**config.mk**
```make
export PLATFORM = ihp-sg13g2
export DESIGN_NAME = store_subword_writer
export DESIGN_NICKNAME = d
export VERILOG_FILES = /design/src/rtl/store_subword_writer_pkg.sv /design/src/rtl/subword_merge.sv /design/src/rtl/store_subword_writer.sv
export SDC_FILE = /design/constraint.sdc
export NUM_CORES = 1
export LEC_CHECK = 0
export BUFFER_PORTS_ARGS = -buffer_cell sg13g2_buf_2
export CAP_MARGIN = 10
export CORE_UTILIZATION = 42
export CTS_CLUSTER_DIAMETER = 30
export DETAILED_ROUTE_END_ITERATION = 8
export HOLD_SLACK_MARGIN = 0.15
export PLACE_DENSITY = 0.65
export SLEW_MARGIN = 20
export SYNTH_ARGS = -nofsm -noshare
export SYNTH_HDL_FRONTEND = slang
export SYNTH_SLANG_ARGS = --single-unit
export TNS_END_PERCENT = 5
```
**constraint.sdc**
```tcl
create_clock -name clk -period 4.41 [get_ports clk]
set_clock_uncertainty 0.2 [all_clocks]
set_input_delay 0.882 -clock clk [delete_from_list [all_inputs] [get_ports clk]]
set_output_delay 0.882 -clock clk [all_outputs]
set_load 0.05 [all_outputs]
```
**src/rtl/store_subword_writer_pkg.sv**
```systemverilog
// Shared miniRISC store-path definitions: access-size encodings and writer FSM states.
// Purely declarative; no logic, no latency, no flow control.
package store_subword_writer_pkg;

   typedef enum logic [1:0] {
      SZ_BYTE = 2'b00,
      SZ_HALF = 2'b01,
      SZ_WORD = 2'b10,
      SZ_RSVD = 2'b11
   } sz_t;

   typedef enum logic [2:0] {
      S_IDLE,
      S_RD,
      S_WAIT,
      S_WR,
      S_FIN
   } state_t;

   localparam int CNT_W = 2;

endpackage

```
**src/rtl/subword_merge.sv**
```systemverilog
// Little-endian merge of store data into an existing 32-bit word; word size passes data through.
// Combinational, zero latency, no flow control.
module subword_merge
   import store_subword_writer_pkg::*;
(
   input  logic [31:0] old_word,
   input  logic [31:0] st_data,
   input  sz_t         size,
   input  logic [1:0]  addr_lo,
   output logic [31:0] merged
);

   always_comb begin
      merged = old_word;
      case (size)
         SZ_BYTE: begin
            case (addr_lo)
               2'd0:    merged[7:0]   = st_data[7:0];
               2'd1:    merged[15:8]  = st_data[7:0];
               2'd2:    merged[23:16] = st_data[7:0];
               default: merged[31:24] = st_data[7:0];
            endcase
         end
         // addr_lo[0] is ignored here; misaligned halves are trapped upstream when enabled
         SZ_HALF: begin
            if (addr_lo[1]) merged[31:16] = st_data[15:0];
            else            merged[15:0]  = st_data[15:0];
         end
         SZ_WORD: merged = st_data;
         default: merged = old_word;
      endcase
   end

endmodule

```
**src/rtl/store_subword_writer.sv**
```systemverilog
// Store writer: word stores direct, byte/half via RAM read-modify-write; MISALIGN_TRAP_EN traps misaligned stores.
// Latency accept->done: word/trap 1, subword 2+RD_LAT; st_ready high only in IDLE.
module store_subword_writer
   import store_subword_writer_pkg::*;
#(
   parameter int ADDR_W = 32,
   parameter int RD_LAT = 1
) (
   input  logic              clk,
   input  logic              rst,
   input  logic              st_valid,
   output logic              st_ready,
   input  logic [ADDR_W-1:0] st_addr,
   input  logic [31:0]       st_data,
   input  logic [1:0]        st_size,
   output logic [ADDR_W-1:0] mem_addr,
   output logic              mem_rd_en,
   input  logic [31:0]       mem_rdata,
   output logic              mem_wr_en,
   output logic [31:0]       mem_wdata,
   output logic              done,
   output logic              err
);

   typedef struct packed {
      logic [1:0]  lane;
      logic [31:0] data;
      sz_t         size;
   } req_t;

   state_t            state, state_nx;
   req_t              req;
   logic [CNT_W-1:0]  cnt;
   logic              accept;
   logic              trap;
   logic              wait_last;
   sz_t               st_sz;
   logic [31:0]       merged;

   assign st_sz     = sz_t'(st_size);
   assign accept    = st_valid && (state == S_IDLE);
   assign wait_last = (state == S_WAIT) && (cnt == CNT_W'(RD_LAT - 1));

   always_comb begin
      trap = (st_sz == SZ_RSVD);
`ifdef MISALIGN_TRAP_EN
      if ((st_sz == SZ_HALF && st_addr[0]) ||
          (st_sz == SZ_WORD && st_addr[1:0] != 2'b00))
         trap = 1'b1;
`endif
   end

   always_comb begin
      state_nx  = state;
      st_ready  = 1'b0;
      mem_rd_en = 1'b0;
      mem_wr_en = 1'b0;
      done      = 1'b0;
      err       = 1'b0;
      case (state)
         S_IDLE: begin
            st_ready = 1'b1;
            if (st_valid) begin
               if (trap)                  state_nx = S_FIN;
               else if (st_sz == SZ_WORD) state_nx = S_WR;
               else                       state_nx = S_RD;
            end
         end
         S_RD: begin
            mem_rd_en = 1'b1;
            state_nx  = S_WAIT;
         end
         S_WAIT: begin
            if (wait_last) state_nx = S_WR;
         end
         S_WR: begin
            mem_wr_en = 1'b1;
            done      = 1'b1;
            state_nx  = S_IDLE;
         end
         S_FIN: begin
            done     = 1'b1;
            err      = 1'b1;
            state_nx = S_IDLE;
         end
         default: state_nx = S_IDLE;
      endcase
   end

   subword_merge u_merge (
      .old_word (mem_rdata),
      .st_data  (req.data),
      .size     (req.size),
      .addr_lo  (req.lane),
      .merged   (merged)
   );

   // mem_addr/mem_wdata only move when a RAM access is about to happen, so they hold otherwise
   always_ff @(posedge clk or posedge rst) begin
      if (rst) begin
         state     <= S_IDLE;
         req       <= '0;
         cnt       <= '0;
         mem_addr  <= '0;
         mem_wdata <= '0;
      end else begin
         state <= state_nx;
         if (accept) begin
            req <= '{lane: st_addr[1:0], data: st_data, size: st_sz};
            if (!trap) mem_addr <= {st_addr[ADDR_W-1:2], 2'b00};
            if (!trap && st_sz == SZ_WORD) mem_wdata <= st_data;
         end
         if (state == S_RD)        cnt <= '0;
         else if (state == S_WAIT) cnt <= cnt + 1'b1;
         if (wait_last) mem_wdata <= merged;
      end
   end

endmodule

```
==> impl_metrics.ini, run 1 <==
[critical_path]
critPathRequiredTime_ns = 4.38
critical_path.reg2reg.startpoint = state[2]
reg2reg_depth = 8
worst_path_max_fanout = 8
path_class = in -> reg
critical_path.startpoint = st_size[0]
reg2reg_slack_ns = 2.33
worstSetupStartpointType = primary input
endpoint_kind = flop
worst_reg2reg_endpoint = mem_wdata[23]
worst_ep_arrival_time_ns = 2.22

[detailed_routing]
routed_antenna_nets = 0
via_count = 4418
drc = 0
vias_per_cell = 6.13
first_iter_violations = 214
detail_route.wirelength_um = 22900
wl_per_cell_um = 31.8
drt_pass1_iterations = 4

[clock_tree]
cts.sink_count = 103
cts_max_level = 4
ctsRootBufferMaster = sg13g2_buf_8
cts.reportedPaths.clkPinSlew_ns = 0.03
clock_latency_ns = 0.30
cts-root-to-sink-buffers = 2
postCtsResizedCells = 0
post_cts.repair.setup_buffers = 0
cts_buffers = 17
cts_tree = built

[cells_and_area]
antenna_cells = 0
n_fill_cell = 1188
post-route-util = 0.569
finish.cell_count_without_fillers = 721
area.growth.synth_to_final_pct = 31.2
layout-drive-gt1-share = 0.288
final_net_count = 815

[logic_synthesis]
ys_ff_latch = 103
postSynthAreaPerCell_um2 = 21.1
synth.yosys.seq_area_share = 0.524
yosysUniqueCellTypes = 32
synthCells = 456
mappedNetlistArea_um2 = 9630
yosys_warnings = 1

[power_and_ir_drop]
power.share.clock = 0.161
power.total_mw = 5.11
vdd.ir_drop.worst_mv = 4.14
power_switching_mw = 1.62
seq_power_share = 0.413
power_per_cell_area_nw_per_um2 = 404
internal_power_mw = 3.48
leakagePower_nw = 698
switching_share = 0.318
power.share.combinational = 0.426

[worst_hold_path]
hp-start = req[34]
holdCritPathClass = reg -> reg
hold-path-endpoint = req[34]
whs_path_depth = 1

[sta]
fmax_mhz = 445
fin_hold_ws_ns = 0.155
fin_crit_period_ns = 2.25
final_max_slew_viol_count = 0
timing.final.crit_share = 0.510
drv_fanout = 1
worstMarginPinSlew_ns = 0.559
hold_viol = 0
setup_violating_endpoint_count_in_the_final_report = 0
timing.max_slew.rel_slack = 0.777
grt_setup_unrepaired = no
totalNegativeSetupSlack_ns = 0

[run_status]
failing_checks = fanout limit
run_status = finished with violations

[global_routing]
antenna_found_initial = 0
track_usage = 0.0880
grt_first_pass_wirelength_um = 34000
grt_pass1_vias = 4714
grt_remaining_overflow = 0
maximum_number_of_pins_on_one_net_before_global_route_repair = 17

[placed_design]
dp_hpwl_um = 17700
placed_cells_incl_taps = 636
numPortBuffers = 167
placer_s_final_routability_congestion_estimate = 0.531

[floorplanning]
die_width_um = 186
boundaryPins = 170
floorplan.rows = 39
die_h_um = 186
tap-cell-count = 0
die_area_um2 = 34800
fp.coreArea_um2 = 22200
starting_utilization_of_the_core_area = 0.433

[flow_run]
maxCapViolations = 0
area by class of cell:
cell class,count,area [µm²],area share
Sequential cell,103,5050,0.399
Timing Repair Buffer,278,2860,0.226
Multi-Input combinational cell,307,3890,0.308
Inverter,5,27.2,0.00215
Clock inverter,9,49.0,0.00388
Clock buffer,17,749,0.0593
Tie cell,2,14.5,0.00115
registers in the layout (all words and copies together) (netlist names):
name       count
req           36
state          3
mem_wdata     32
cnt            2
mem_addr      30
critical path: stages:
cell and delay [ns]:
sg13g2_buf_2 0.07, sg13g2_nand3b_1 0.15, sg13g2_nor2b_2 0.28, sg13g2_buf_1 0.25, sg13g2_buf_1 0.24, sg13g2_mux2_2 0.23
sg13g2_nor2_1 0.07, sg13g2_a21oi_1 0.04
worst max path at each step:
stage	to	slack, ns	cells after the start
after detailed placement	mem_wdata[23]	1.85	8
after global routing	mem_wdata[23]	2.08	8
after global placement	mem_wdata[23]	1.88	8
final	mem_wdata[23]	2.16	8
after CTS	mem_wdata[21]	2.18	8
after floorplan	cnt[0]	1.35	1
repair_timing:
item / 4_1_cts / 5_1_grt
setup endpoints to repair: 0 / 0
hold endpoints to repair: 59 / 0
hold buffers: 59 / 0
layout by cell type (no fill, tap or decap):
master	n
sg13g2_nor4_1	1
sg13g2_mux2_1	92
sg13g2_a21o_1	8
sg13g2_nor2b_2	2
sg13g2_dfrbpq_1	103
sg13g2_buf_1	52
sg13g2_nor3_1	3
sg13g2_inv_1	14
sg13g2_dlygate4sd3_1	59
sg13g2_a22oi_1	29
sg13g2_or4_1	1
sg13g2_nor2_1	10
sg13g2_o21ai_1	24
sg13g2_buf_2	167
sg13g2_tielo	2
sg13g2_mux2_2	4
sg13g2_nand2_1	19
sg13g2_nor3_2	1
sg13g2_nand2b_1	3
sg13g2_or2_1	3
sg13g2_and2_1	21
sg13g2_buf_16	16
sg13g2_a221oi_1	15
sg13g2_buf_8	1
sg13g2_nand3_1	8
sg13g2_or2_2	6
sg13g2_a21oi_1	19
sg13g2_nor2_2	2
sg13g2_nor2b_1	18
sg13g2_or3_1	7
sg13g2_nand3b_1	2
sg13g2_a21oi_2	9
cells by family (layout without fill, tap and decap cells):
| family | Yosys count | in the layout | synth area share |
|---|---|---|---|
| other | 1 | 2 | 0.000754 |
| muxes | 96 | 96 | 0.182 |
| buffers and inverters | 45 | 309 | 0.0710 |
| DFF | 103 | 103 | 0.524 |
| AOI/OAI and AO/OA | 104 | 104 | 0.120 |
| and+or+nand+nor | 107 | 107 | 0.103 |
per-layer routing:
layer / vias to the layer above / routed length [µm] / global-route usage
Metal3: 92 / 10000 / 0.140
Metal4: 3 / 554 / 0.000901
Metal2: 2073 / 12300 / 0.219
Metal5: - / 24 / 0
Metal1: 2250 / - / -
synthesized netlist by cell type:
master / n / area (µm²)
sg13g2_dfrbpq_1: 103 / 5050
sg13g2_mux2_1: 92 / 1670
sg13g2_a22oi_1: 29 / 315
sg13g2_o21ai_1: 24 / 218
sg13g2_and2_1: 21 / 191
sg13g2_a21oi_1: 19 / 172
sg13g2_nand2_1: 19 / 138
sg13g2_nor2b_1: 18 / 163
sg13g2_a221oi_1: 15 / 218
sg13g2_buf_4: 10 / 145
sg13g2_buf_8: 10 / 236
sg13g2_nor2_1: 10 / 72.6
sg13g2_a21oi_2: 9 / 131
sg13g2_buf_2: 9 / 81.6
sg13g2_a21o_1: 8 / 102
sg13g2_buf_1: 8 / 58.1
sg13g2_nand3_1: 8 / 72.6
sg13g2_or3_1: 7 / 88.9
sg13g2_or2_2: 6 / 65.3
sg13g2_inv_1: 5 / 27.2
sg13g2_mux2_2: 4 / 79.8
sg13g2_buf_16: 3 / 136
sg13g2_nand2b_1: 3 / 27.2
sg13g2_nor3_1: 3 / 27.2
sg13g2_or2_1: 3 / 27.2
sg13g2_nand3b_1: 2 / 25.4
sg13g2_nor2_2: 2 / 21.8
sg13g2_nor2b_2: 2 / 25.4
sg13g2_nor3_2: 1 / 16.3
sg13g2_nor4_1: 1 / 10.9
sg13g2_or4_1: 1 / 14.5
sg13g2_tielo: 1 / 7.26
power by group through the flow:
stage          Sequential, mW  Combinational [mW]  Clock [mW]
4_1_cts                  2.10                2.17       0.839
3_3_place_gp             2.12                1.83           0
3_5_place_dp             2.13                1.85           0
5_1_grt                  2.15                2.32       0.872
2_1_floorplan            2.51                1.04           0
6_report                 2.11                2.18       0.823
through the flow:
step,setup WS [ns],cell area [µm²]
final,2.16,12600
after CTS,2.18,12600
after global routing,2.08,12600
after global placement,1.88,10900
after detailed placement,1.85,10900
after floorplan,1.35,9640
(Power assumes the default switching activity.)
==> run 2, diff against run 1 <==
Settings changed: PLACE_DENSITY 0.65 to 0.68.
Clock period 4.41 ns to 1.8 ns, I/O delays scaled along.
==> run 2 against run 1 <==
Compared with the run above: power rose by 150%; routed wire length increased by 7.0%; final cell count rose by 12%; worst setup slack worse by 2.1 ns; sequential cell count did not move; combinational power rose to 2.5 times the previous value; critical endpoint is now mem_addr[15]; core utilization rose by 6.2 points; critical path type unchanged; the run still ends with fanout limit unresolved; sequential share of layout area shrank 3.9 points; sequential power increased by 150%.
==> impl_metrics.ini, run 2 (synthesis gave the netlist of run 1 again) <==
[run_status]
run_status = finished with violations
failing_checks = fanout limit

[power_and_ir_drop]
internal_power_mw = 8.67
leakagePower_nw = 657
vdd.ir_drop.worst_mv = 17.6
power.share.clock = 0.159
power.total_mw = 12.7
power_per_cell_area_nw_per_um2 = 909
switching_share = 0.318
seq_power_share = 0.411
power_switching_mw = 4.05
power.share.combinational = 0.430

[clock_tree]
post_cts.repair.setup_buffers = 0
ctsRootBufferMaster = sg13g2_buf_8
cts_max_level = 4
cts-root-to-sink-buffers = 2
cts.sink_count = 103
cts_buffers = 17
cts.reportedPaths.clkPinSlew_ns = 0.03
cts_tree = built
clock_latency_ns = 0.29

[detailed_routing]
routed_wire_length_on_metal4_um = 903
wl_per_cell_um = 30.5
dr_wl_metal3_um = 10100
first_iter_violations = 327
metal2_length_um = 13500
drc = 0
routed_antenna_nets = 0
drt_pass1_iterations = 4
via_count = 4759
vias_per_cell = 5.91
detail_route.wirelength_um = 24600

[critical_path]
worst_ep_arrival_time_ns = 1.74
endpoint_kind = flop
worstSetupStartpointType = primary input
critPathRequiredTime_ns = 1.77
worst_path_max_fanout = 8
path_class = in -> reg

[cells_and_area]
mostFrequentLayoutCells = 183 x sg13g2_buf_2, 135 x sg13g2_dlygate4sd3_1, 103 x sg13g2_dfrbpq_1
top_register = req
largest_register_ff_count = 36
area.growth.synth_to_final_pct = 45.5
final_design_area_no_fill_um2 = 14000
largest_regs = req: 36 flops, mem_wdata: 32 flops, mem_addr: 30 flops
final_net_count = 899
layout.cells.most_common = sg13g2_buf_2
layout-drive-gt1-share = 0.284
n_fill_cell = 1034
antenna_cells = 0

[global_routing]
grt_pass1_vias = 5113
maximum_number_of_pins_on_one_net_before_global_route_repair = 17
grt_first_pass_wirelength_um = 36800
antenna_found_initial = 0
track_usage = 0.0938
grt_remaining_overflow = 0

[placed_design]
numPortBuffers = 167
placer_s_final_routability_congestion_estimate = 0.549
dp_hpwl_um = 17600
post-place-ws_ns = 0.123
dpl_cell_area_um2 = 11000

[sta]
grt_setup_unrepaired = yes
totalNegativeSetupSlack_ns = 0
timing.max_slew.rel_slack = 0.774
worstMarginPinSlew_ns = 0.567
drv_fanout = 1
fmax_mhz = 565
hold_viol = 0
fin_crit_period_ns = 1.77
final_max_slew_viol_count = 0
fin_hold_ws_ns = 0.118
setup_violating_endpoint_count_in_the_final_report = 0
timing.final.crit_share = 0.983
layout_setup_ws_ns = 0.0312

[floorplanning]
floorplan.rows = 39
tap-cell-count = 0
fp.coreArea_um2 = 22200
die_area_um2 = 34800
die_width_um = 186
die_h_um = 186
boundaryPins = 170
starting_utilization_of_the_core_area = 0.433

[flow_run]
maxCapViolations = 0

[worst_hold_path]
holdCritPathClass = reg -> reg
[run 2: final cells by class]
class	instances	area, µm²	area share
Clock buffer	17	749	0.0535
Inverter	5	29.0	0.00207
Timing Repair Buffer	362	4220	0.302
Clock inverter	9	49.0	0.00350
Multi-Input combinational cell	307	3900	0.278
Tie cell	2	14.5	0.00104
Sequential cell	103	5050	0.360
[run 2: repair_timing]
action	CTS	global route
gates resized for setup	0	7
setup endpoints to repair	0	40
endpoints found under the hold margin	97	0
hold buffers	135	0
[run 2: worst max-delay path: stages]
cell and delay (ns):
sg13g2_dlygate4sd3_1 0.36, sg13g2_buf_2 0.10, sg13g2_nand3_1 0.05, sg13g2_buf_2 0.14, sg13g2_buf_2 0.16, sg13g2_mux2_1 0.18, sg13g2_dlygate4sd3_1 0.38
[run 2: path summary, 6_finish.rpt]
path,end,start,slack (ns),cells past startpoint
max,mem_addr[15],st_valid,0.03,7
min,mem_wdata[26],mem_wdata[26],0.12,2
max reg2reg,mem_addr[15],state[1],0.08,6
min reg2reg,mem_wdata[26],mem_wdata[26],0.12,2
max in group asynchronous,req[23],rst,0.74,4
min in group asynchronous,mem_addr[28],rst,0.17,2
[run 2: through the flow]
stage               utilization  std cells
finish                    0.630        805
global route              0.630        805
CTS                       0.630        805
detailed placement        0.494        644
global placement          0.494        644
floorplan                     -        457
[run 2: metal layers]
metal | up-vias | part of all wire | global-route usage
Metal3 | 112 | 0.41 | 0.141
Metal2 | 2229 | 0.55 | 0.242
Metal5 | - | 0.000041 | 0
Metal1 | 2416 | - | -
Metal4 | 2 | 0.037 | 0.00296
[run 2: power by group through the flow]
stage | Clock, mW | Sequential [mW] | Combinational [mW]
floorplan | 0 | 6.13 | 2.55
global placement | 0 | 5.23 | 4.47
detailed placement | 0 | 5.25 | 4.56
CTS | 2.06 | 5.22 | 5.40
global route | 2.13 | 5.34 | 5.82
finish | 2.03 | 5.23 | 5.47
